`src/rtl/led_pattern_gen.sv`:
```
`default_nettype none
// ============================================================================
// Module   : led_pattern_gen
// Purpose  : Multi-channel LED pattern generator (off / blink / chase / breathe)
// Revision : 1.0 - initial release
// ============================================================================
module led_pattern_gen #(
  parameter int                     NUM_LEDS   = 7,
  parameter int                     PRESCALE   = 12000,
  parameter int                     STEP_TICKS = 250,
  parameter int                     PWM_BITS   = 8,
  parameter logic [NUM_LEDS-1:0]    LED_INV    = 7'b0000011
) (
  input  logic                clk,
  input  logic                rst_n,
  input  logic [1:0]          mode,
  output logic [NUM_LEDS-1:0] led,
  output logic                tick
);

  localparam int c_pre_w  = $clog2(PRESCALE);
  localparam int c_step_w = (STEP_TICKS > 1) ? $clog2(STEP_TICKS) : 1;
  localparam int c_pos_w  = $clog2(NUM_LEDS);

  localparam logic [c_pre_w-1:0]  c_pre_last  = c_pre_w'(PRESCALE - 1);
  localparam logic [c_pre_w-1:0]  c_pre_one   = c_pre_w'(1);
  localparam logic [c_step_w-1:0] c_step_last = c_step_w'(STEP_TICKS - 1);
  localparam logic [c_step_w-1:0] c_step_one  = c_step_w'(1);
  localparam logic [c_pos_w-1:0]  c_pos_last  = c_pos_w'(NUM_LEDS - 1);
  localparam logic [c_pos_w-1:0]  c_pos_one   = c_pos_w'(1);
  localparam logic [PWM_BITS-1:0] c_duty_one  = PWM_BITS'(1);
  localparam logic [PWM_BITS-1:0] c_duty_top1 = {{(PWM_BITS-1){1'b1}}, 1'b0};
  localparam logic [NUM_LEDS-1:0] c_led_one   = NUM_LEDS'(1);

  localparam logic [1:0] c_mode_off     = 2'd0;
  localparam logic [1:0] c_mode_blink   = 2'd1;
  localparam logic [1:0] c_mode_chase   = 2'd2;
  localparam logic [1:0] c_mode_breathe = 2'd3;

  logic [c_pre_w-1:0]  r_pre_cnt;
  logic [c_step_w-1:0] r_step_cnt, w_step_nxt;
  logic [PWM_BITS-1:0] r_pwm_cnt;
  logic [1:0]          r_mode_q;
  logic                r_blink_st, w_blink_nxt;
  logic [c_pos_w-1:0]  r_pos, w_pos_nxt;
  logic [PWM_BITS-1:0] r_duty, w_duty_nxt;
  logic                r_dir_down, w_dir_nxt;
  logic                w_tick, w_step_evt, w_mode_chg;
  logic [NUM_LEDS-1:0] w_raw;

  assign w_tick     = (r_pre_cnt == c_pre_last);
  assign w_step_evt = w_tick && (r_step_cnt == c_step_last);
  assign w_mode_chg = (mode != r_mode_q);
  assign tick       = w_tick;

  // State register: free-running counters are never disturbed by mode changes
  always_ff @(posedge clk) begin
    if (!rst_n) begin
      r_pre_cnt  <= '0;
      r_pwm_cnt  <= '0;
      r_mode_q   <= c_mode_off;
      r_step_cnt <= '0;
      r_blink_st <= 1'b0;
      r_pos      <= '0;
      r_duty     <= '0;
      r_dir_down <= 1'b0;
      led        <= LED_INV;
    end else begin
      r_pre_cnt  <= w_tick ? '0 : r_pre_cnt + c_pre_one;
      r_pwm_cnt  <= r_pwm_cnt + c_duty_one;
      r_mode_q   <= mode;
      r_step_cnt <= w_step_nxt;
      r_blink_st <= w_blink_nxt;
      r_pos      <= w_pos_nxt;
      r_duty     <= w_duty_nxt;
      r_dir_down <= w_dir_nxt;
      led        <= w_raw ^ LED_INV;
    end
  end

  // Next pattern state; a mode change clears state even on a tick/step cycle
  always_comb begin
    w_step_nxt  = r_step_cnt;
    w_blink_nxt = r_blink_st;
    w_pos_nxt   = r_pos;
    w_duty_nxt  = r_duty;
    w_dir_nxt   = r_dir_down;
    if (w_mode_chg) begin
      w_step_nxt  = '0;
      w_blink_nxt = 1'b0;
      w_pos_nxt   = '0;
      w_duty_nxt  = '0;
      w_dir_nxt   = 1'b0;
    end else if (w_tick) begin
      if (w_step_evt) begin
        w_step_nxt  = '0;
        w_blink_nxt = ~r_blink_st;
        w_pos_nxt   = (r_pos == c_pos_last) ? '0 : r_pos + c_pos_one;
      end else begin
        w_step_nxt  = r_step_cnt + c_step_one;
      end
      // Triangle walk: direction flips on arrival so each extreme lasts one tick
      if (!r_dir_down) begin
        w_duty_nxt = r_duty + c_duty_one;
        if (r_duty == c_duty_top1) w_dir_nxt = 1'b1;
      end else begin
        w_duty_nxt = r_duty - c_duty_one;
        if (r_duty == c_duty_one) w_dir_nxt = 1'b0;
      end
    end
  end

  always_comb begin
    w_raw = '0;
    case (r_mode_q)
      c_mode_off:     w_raw = '0;
      c_mode_blink:   w_raw = {NUM_LEDS{r_blink_st}};
      c_mode_chase:   w_raw = c_led_one << r_pos;
      c_mode_breathe: w_raw = {NUM_LEDS{r_pwm_cnt < r_duty}};
      default:        w_raw = '0;
    endcase
  end

endmodule
`default_nettype wire

```
`config.mk`:
```
export PLATFORM = asap7
export DESIGN_NAME = led_pattern_gen
export DESIGN_NICKNAME = d
export VERILOG_FILES = /design/src/rtl/led_pattern_gen.sv
export SDC_FILE = /design/constraint.sdc
export NUM_CORES = 1
export LEC_CHECK = 0
export BUFFER_PORTS_ARGS = -buffer_cell BUFx2_ASAP7_75t_R
export CAP_MARGIN = 10
export CORE_UTILIZATION = 35
export CORNER = TC
export CTS_BUF_LIST = BUFx4_ASAP7_75t_R BUFx8_ASAP7_75t_R
export CTS_CLUSTER_SIZE = 24
export DETAILED_ROUTE_END_ITERATION = 8
export PLACE_DENSITY_LB_ADDON = 0.25
export SETUP_SLACK_MARGIN = 30.0
export SLEW_MARGIN = 30
export SYNTH_ARGS = -nofsm -noshare
export SYNTH_HDL_FRONTEND = slang
export SYNTH_SLANG_ARGS = --single-unit
export TNS_END_PERCENT = 1
```
`constraint.sdc`:
```
# times in ps, capacitances in fF
create_clock -name clk -period 730 [get_ports clk]
set_clock_uncertainty 10 [all_clocks]
set_input_delay 0 -clock clk [delete_from_list [all_inputs] [get_ports clk]]
set_output_delay 0 -clock clk [all_outputs]
set_load 1 [all_outputs]
```
==> impl_results.md, run 1 <==
* Postcts setup bufs at 0
* R2r setup slk at 394 ps
* Top FF cell, synth: DFFHQNx1
* Total CTS buffers at 5
* Hold Fails Final Rpt at 0
* Drt first pass iters at 3
* Syn_area_per_cell at 0.130 um2
* Critical-path cell list: OR5x1 -> NOR2x1 -> NAND2x1 -> INVx2 -> BUFx2
* Status: complete, no violations
* Post-layout min period at 344 ps
* Headroom to the max-slew limit at 65.0%
* DP Worst Slack at 398 ps
* Cts hold-fix bufs at 12
* Crit path depth at 5
* Iter 0 DRT Violations at 64
* Sw frac at 23.3%
* Worst-Margin Slew at 112 ps
* Clock Latency Late Sink at 59 ps
* RSZ-0062 raised after global routing: no
* DPL Wire Length at 404 um
* Via density at 6.38
* R2R Path End: r_step_cnt[6]
* Asr flop ratio synth at 0%
* Seq pwr share at 64.2%
* Startpoint types: flop
* GRT Util Overall at 4.59%
* Int Power at 103 uW
* Clock power share at 29.9%
* Final period util at 47.1%
* Final setup viols at 0
* Core area at 108 um2
* Wire per inst at 1.48 um
* Psw at 31.2 uW
* Data required, critical path at 720 ps
* Die Ht at 12.6 um
* Crit path buffers/inverters at 2
* First-pass GRT wire length at 1000 um
* Crit Path Max Fanout at 10
* Via count at 2496
* Cts repair resizes at 0
* Rows at 38
* Initial Util at 36.2%
* Dpl cells at 372
* Final worst slack at 386 ps
* Clock-pin slew on the worst setup and hold paths at 30 ps
* DRC errors left at 0
* Total chip power at 134 uW
* Worst path slowest cell: OR5x1
* Reg2reg path depth at 5
* Nets@finish at 319
* Fmax at 2910 MHz
* Antenna diodes at 0
* Critical path class: reg2out
* CP Capture Point: tick
* TNS Setup at 0 ps
* CTS tree: done
* Clock root buffer: BUFx4
* Crit path capture type: primary output
* Synth Instances at 300
* Gpl congestion at 0.549
* Syn. warnings at 1
* Gr ovfl total at 0
* Hold Path Class: in2reg
* Critical path origin: r_pre_cnt[0]
* Cell variety after synth at 34
* Io pins at 12
* Die area at 158 um2
* Clock Sinks at 52
* Largest net degree at the start of global routing at 17
* Most frequent cells in the layout: 52 x DFFHQNx1, 33 x AND3x1, 30 x INVx1
* Critical Path AT at 334 ps
* Leading cell type in the layout, fill and taps excluded: DFFHQNx1
* Final Slew Violations at 0
* Worst vdd ir at 0.000961 V
* Yosys reg bits at 52
* Post-Syn Nets at 304
* MaxCap Viol Count at 0
* Pwr per Cell Area at 3160 nW/um2
* Vias in the first global route at 2245
* Top cell family by delay on the critical path: simple AND/OR/NAND/NOR gates
* FF-to-FF Start: r_pre_cnt[0]
* Mapped Area at 39.1 um2
* Design Area, Final at 42.4 um2
* Gate power share at 5.8%
* Pleak at 40.2 nW
* DRT antenna net count at 0
* H-tree levels at 2
* Fraction of layout cells with a size suffix above 1 at 37.1%
* Final wirelength at 577 um
* Area delta synth->final at 8.46%
* IO Port Bufs at 11
* Die width at 12.6 um
* Seq/Total Area, Yosys at 38.8%
* Filler cells at 553
* Cell Area, Placed at 40.9 um2
* Slowest stage delay, CP at 77 ps
* Post-Layout Cell Count at 391
* Clk buf depth at 2
-- cell usage after synthesis, types with 4 or more instances --
master | count | area [um2]
XOR2x2 | 9 | 1.44
BUFx2 | 13 | 0.948
AND3x1 | 33 | 2.89
AND4x1 | 5 | 0.510
NAND2x1 | 16 | 1.40
OAI21x1 | 8 | 0.933
NOR2x1 | 4 | 0.350
DFFHQNx1 | 52 | 15.2
AOI21x1 | 5 | 0.583
OA211x2 | 7 | 0.816
OR2x2 | 9 | 0.787
INVx1 | 30 | 1.31
XNOR2x2 | 9 | 1.44
OR5x1 | 4 | 0.467
OR3x1 | 12 | 1.05
AO21x1 | 11 | 0.962
OR4x1 | 8 | 0.816
AND2x2 | 21 | 1.84
OA21x2 | 22 | 2.25
-- registers in the layout, indices dropped and copies added, names as in the netlist --
register / flops
r_dir_down: 1
r_pos: 3
r_duty: 8
r_blink_st: 1
r_mode_q: 2
r_step_cnt: 8
r_pwm_cnt: 8
r_pre_cnt: 14
led: 7
-- through the flow --
step,util (%),hold WS (ps)
floorplan,-,-3.95
global placement,37.9,15.3
detailed placement,37.9,15.7
CTS,39.3,12.5
global route,39.3,14.8
finish,39.3,14.6
-- how the worst min path moves through the flow --
| stage | end | startpoint | depth (start not counted) |
|---|---|---|---|
| final | led[1] | rst_n | 6 |
| after CTS | led[1] | rst_n | 6 |
| after global placement | r_mode_q[0] | mode[0] | 2 |
| after global routing | r_mode_q[0] | mode[0] | 6 |
| after detailed placement | r_mode_q[0] | mode[0] | 2 |
| after floorplan | r_mode_q[0] | mode[0] | 1 |
-- power groups by stage --
stage / combinational, mW / clock (mW) / sequential, mW
floorplan: 0.00601 / 0 / 0.0896
global placement: 0.00671 / 0 / 0.0897
detailed placement: 0.00674 / 0 / 0.0897
CTS: 0.00782 / 0.0412 / 0.0861
global route: 0.00833 / 0.0434 / 0.0861
finish: 0.00782 / 0.0401 / 0.0860
-- kinds of logic after synthesis --
kind of cell           synth area share, %
AND/OR/NAND/NOR                       29.2
AO/OA/AOI/OAI                         17.6
flip-flops                            38.8
buffers and inverters                 6.67
XOR/XNOR                              7.83
-- metal layers --
layer / part of all wire [%] / wire length, um / global-route usage (%)
M2: 45 / 258 / 11.0
M3: 48 / 275 / 8.69
M4: 5.4 / 31 / 1.33
M5: 2.3 / 13 / 1.37
M6: 0 / 0 / 0
M7: 0 / 0 / 0
-- worst reg2reg max path, delay by kind of cell (launching register included) --
| family | cells | stage delay [ps] |
|---|---|---|
| and+or+nand+nor | 4 | 204 |
| DFF | 1 | 71 |
| xor gates and xnor gates | 1 | 42 |
-- area by class of cell --
| type | instances | area, um2 | area share [%] |
|---|---|---|---|
| multi-input combinational | 202 | 21.3 | 50.3 |
| timing repair buffer | 23 | 1.68 | 3.95 |
| clock inverter | 2 | 0.146 | 0.344 |
| clock buffer | 5 | 0.510 | 1.20 |
| sequential | 52 | 15.2 | 35.7 |
| inverter | 31 | 1.37 | 3.23 |
| tap | 76 | 2.22 | 5.22 |
No activity file was read; power rests on OpenSTA's default activity.
==> inputs of run 2 (changes only) <==
clock period = 300 ps   (was 730 ps; I/O delays follow)
==> run 2 against run 1 <==
Sequential power increased by 140%. Total power increased to 2.6 times the previous value. Combinational power increased to 2.8 times the previous value. Worst hold slack got worse by 3.0 ps. Worst setup slack got worse by 370 ps. Final cell count increased by 7.9%. Sequential share of layout area decreased by 2.4 points. Critical endpoint is now r_step_cnt[7]. Largest cell class unchanged. Highest routed layer unchanged.
==> impl_results.md, run 2 (synthesis results as in run 1) <==
* Nets@finish at 349
* Hold Path Class: in2reg
* H-tree levels at 2
* Largest net degree at the start of global routing at 20
* Gpl congestion at 0.564
* Crit Path Max Fanout at 4
* Worst vdd ir at 0.00316 V
* Critical-path cell list: OR5x1 -> OR2x2 -> OR5x1 -> BUFx3 -> OR3x1 -> AND3x2
* Clock root buffer: BUFx4
* Hold_sp: rst_n
* Headroom to the max-slew limit at 74.0%
* Final Slew Violations at 0
* IO Port Bufs at 11
* Leading cell type in the layout, fill and taps excluded: DFFHQNx1
* Cell Area, Placed at 42.6 um2
* MaxCap Viol Count at 0
* FF-to-FF Start: r_pre_cnt[3]
* Area delta synth->final at 16.1%
* Hold-critical path depth at 4
* Gr ovfl total at 0
* Top reg by flops: r_pre_cnt
* Die width at 12.6 um
* DPL Wire Length at 432 um
* DRT antenna net count at 0
* Iter 0 DRT Violations at 33
* Hold EP: r_pos[0]
* Worst-Margin Slew at 83.3 ps
* Final period util at 93.3%
* Pwr per Cell Area at 7610 nW/um2
* Fraction of layout cells with a size suffix above 1 at 43.1%
* Via count at 2548
* RSZ-0062 raised after global routing: yes
* Crit path capture type: flop
* Rows at 38
* Crit path buffers/inverters at 1
* Clk buf depth at 2
* Status: complete, no violations
* Vias in the first global route at 2406
* Wire per inst at 1.43 um
* Antenna diodes at 0
* DRC errors left at 0
* Worst path slowest cell: DFFHQNx1
* Critical Path AT at 327 ps
* Via density at 6.04
* Critical path class: reg2reg
* Drt first pass iters at 2
* Fmax at 3570 MHz
* Die Ht at 12.6 um
* Initial Util at 36.2%
* Clock Latency Late Sink at 58 ps
* Design Area, Final at 45.4 um2
* Io pins at 12
* Clock Sinks at 52
* Top cell family by delay on the critical path: simple AND/OR/NAND/NOR gates
* R2r setup slk at 20 ps
* Post-layout min period at 280 ps
* Startpoint types: flop
* Most frequent cells in the layout: 52 x DFFHQNx1, 33 x AND3x1, 31 x BUFx3
* Reg2reg path depth at 6
* Data required, critical path at 347 ps
* GRT Util Overall at 4.74%
* Hold Fails Final Rpt at 0
* Die area at 158 um2
* Final setup viols at 0
* Core area at 108 um2
* Max FFs per register at 14
* CTS tree: done
* Hold WS at 11.6 ps
* Pleak at 46.9 nW
* Clock-pin slew on the worst setup and hold paths at 28 ps
* Slowest stage delay, CP at 57 ps
* Total CTS buffers at 5
* R2R Path End: r_step_cnt[7]
* Final wirelength at 604 um
* Crit-path most repeated cell: OR5x1
* First-pass GRT wire length at 1030 um
[run 2: layer usage]
metal,track usage [%],wire [um]
M7,0,0
M6,0,0
M5,1.25,11
M4,1.55,28
M3,9.39,297
M2,10.9,267
[run 2: where the power goes]
part	leakage [nW]	internal [mW]	total (mW)	switching, mW
Combinational	34.4	0.0119	0.0217	0.00976
Clock	1.07	0.0532	0.115	0.0621
Sequential	11.4	0.206	0.209	0.00230
Total	46.9	0.272	0.346	0.0742
[run 2: worst min-delay path, cell delays in order]
cell and delay (ps):
BUFx2 15, BUFx2 18, AND3x1 35, OA21x2 28
[run 2: how the worst max path moves through the flow]
stage	start	endpoint	cells past startpoint
2_1_floorplan	r_pre_cnt[0]	r_step_cnt[6]	7
3_3_place_gp	r_pre_cnt[4]	r_pre_cnt[13]	6
3_5_place_dp	r_pre_cnt[4]	r_pre_cnt[13]	6
4_1_cts	r_pre_cnt[4]	tick	6
5_1_grt	r_pre_cnt[3]	tick	6
6_report	r_pre_cnt[3]	r_step_cnt[7]	6
[run 2: through the flow]
stage	instances	utilization, %	setup slack (ps)	power (mW)	setup TNS [ps]
floorplan	300	-	-16.4	0.233	-25.0
global placement	391	39.4	15.7	0.237	0
detailed placement	391	39.4	14.9	0.237	0
CTS	415	41.4	15.2	0.349	0
global route	422	42.1	14.7	0.356	0
finish	422	42.1	20.2	0.346	0
[run 2: layout make-up]
cell class	count	area (um2)
clock buffer	8	0.889
timing repair buffer	53	4.39
sequential	52	15.2
fill	518	62.6
tap	76	2.22
inverter	31	1.37
multi-input combinational	202	21.4
[run 2: repair_timing]
action / CTS / global route
gates resized for setup: 0 / 1
setup endpoints to repair: 16 / 25
hold buffers: 10 / 0
setup buffers: 6 / 7
pin swaps: 3 / 9
hold endpoints to repair: 23 / 0
==> inputs of run 3 (changes only) <==
CORE_ASPECT_RATIO = 1.1   (was not set)
==> run 3 against run 2 <==
Final cell count is 0.71% lower. Clock power is 10% lower. First-iteration DRC count is 88% higher. Global-route usage is 0.18 points higher. Die area hardly changed.
==> impl_results.md, run 3 (synthesis results as in run 1) <==
* Gpl congestion at 0.544
* Clock Latency Late Sink at 59 ps
* Initial Util at 36.1%
* Post-layout min period at 286 ps
* Clock root buffer: BUFx4
* Io pins at 12
* Filler cells at 545
* Top reg by flops: r_pre_cnt
* Pwr per Cell Area at 7440 nW/um2
* Vias in the first global route at 2465
* GRT Util Overall at 4.92%
* Cell Area, Placed at 42.9 um2
* Clock Sinks at 52
* RSZ-0062 raised after global routing: yes
* Iter 0 DRT Violations at 62
* Leading cell type in the layout, fill and taps excluded: DFFHQNx1
* Area delta synth->final at 14.5%
* Gr ovfl total at 0
* Hold Path Class: in2reg
* Final setup viols at 0
* Via count at 2581
* Data required, critical path at 338 ps
* Dpl cells at 397
* DRT antenna net count at 0
* Die area at 158 um2
* Fmax at 3490 MHz
* Final wirelength at 614 um
* First-pass GRT wire length at 1050 um
* Worst-Margin Slew at 72.6 ps
* Total CTS buffers at 5
* H-tree levels at 2
* Headroom to the max-slew limit at 77.3%
* Die Ht at 13.1 um
* Crit Path Max Fanout at 4
* Die width at 12.1 um
* TNS Setup at 0 ps
* Critical Path AT at 324 ps
* Design Area, Final at 44.8 um2
* Pleak at 45.2 nW
* Startpoint types: flop
* Hold Fails Final Rpt at 0
* Clock-pin slew on the worst setup and hold paths at 30 ps
* DRC errors left at 0
* Crit path capture type: flop
* Final period util at 95.5%
* Most frequent cells in the layout: 52 x DFFHQNx1, 33 x AND3x1, 30 x INVx1
* Antenna diodes at 0
* Via density at 6.16
* Total chip power at 333 uW
* FF+latch area at 15.2 um2
* Critical path class: reg2reg
* IO Port Bufs at 11
* DPL Wire Length at 446 um
* Status: complete, no violations
* Max FFs per register at 14
* Nets@finish at 342
* Fraction of layout cells with a size suffix above 1 at 41.9%
* Drt first pass iters at 3
* Wire per inst at 1.47 um
* Worst vdd ir at 0.00313 V
* Final Slew Violations at 0
* Largest net degree at the start of global routing at 20
* Clk buf depth at 2
* MaxCap Viol Count at 0
* Post-Layout Cell Count at 419
* CTS tree: done
* Area of the multi-input gates at 21.4 um2
* Core area at 108 um2
* Rows at 40
[run 3: cell types whose count changed in the layout (fill, tap and decap cells not counted), sizes merged]
cell  delta
INV      +3
BUF     -10
[run 3: through the flow]
stage	worst slack, ps	util (%)	hold WS [ps]
floorplan	-16.4	-	-3.95
global placement	15.7	39.6	15.4
detailed placement	9.98	39.6	15.8
CTS	11.7	41.2	2.90
global route	6.04	41.3	4.53
finish	13.6	41.3	3.67
[run 3: what timing repair did]
item,in CTS,in global routing
setup buffers,3,1
hold endpoints to repair,22,0
hold buffers,10,0
resized for setup,1,0
cloned,0,0
pin swaps,2,3
setup endpoints to repair,18,19
[run 3: layout make-up]
| cell class | count | share of cell area, % |
|---|---|---|
| multi-input cells | 202 | 47.8 |
| flip-flops and latches | 52 | 33.9 |
| repair buffers | 46 | 8.43 |
| well taps | 80 | 5.21 |
| inverters | 31 | 3.06 |
| clock buffers | 5 | 1.14 |
| clock inverters | 3 | 0.488 |
[run 3: critical path, cell delays in order, from the launching register on]
cell and delay, ps:
DFFHQNx1 58, OR5x1 56, OR2x2 32, OR5x1 61, XOR2x2 40, AND2x4 18
[run 3: power by group]
group	total, mW	switching, mW	internal, mW
sequential	0.209	0.00238	0.206
combinational	0.0218	0.00983	0.0119
clock	0.103	0.0679	0.0347
[run 3: worst paths after layout]
path	from	end	slack (ps)	depth (start not counted)
setup reg to reg	r_pre_cnt[4]	r_step_cnt[6]	14	5
setup / recovery	r_pre_cnt[4]	r_step_cnt[6]	14	5
hold / removal	rst_n	r_pos[2]	4	4
hold reg to reg	r_step_cnt[5]	r_step_cnt[5]	58	2
[run 3: metal layers]
| layer | global-route usage, % | wire [um] | up-vias |
|---|---|---|---|
| M7 | 0 | 0 | - |
| M6 | 0 | 0 | 0 |
| M5 | 1.63 | 17 | 0 |
| M4 | 1.32 | 26 | 15 |
| M3 | 10.6 | 313 | 61 |
| M2 | 10.3 | 257 | 1400 |
| M1 | - | - | 1105 |
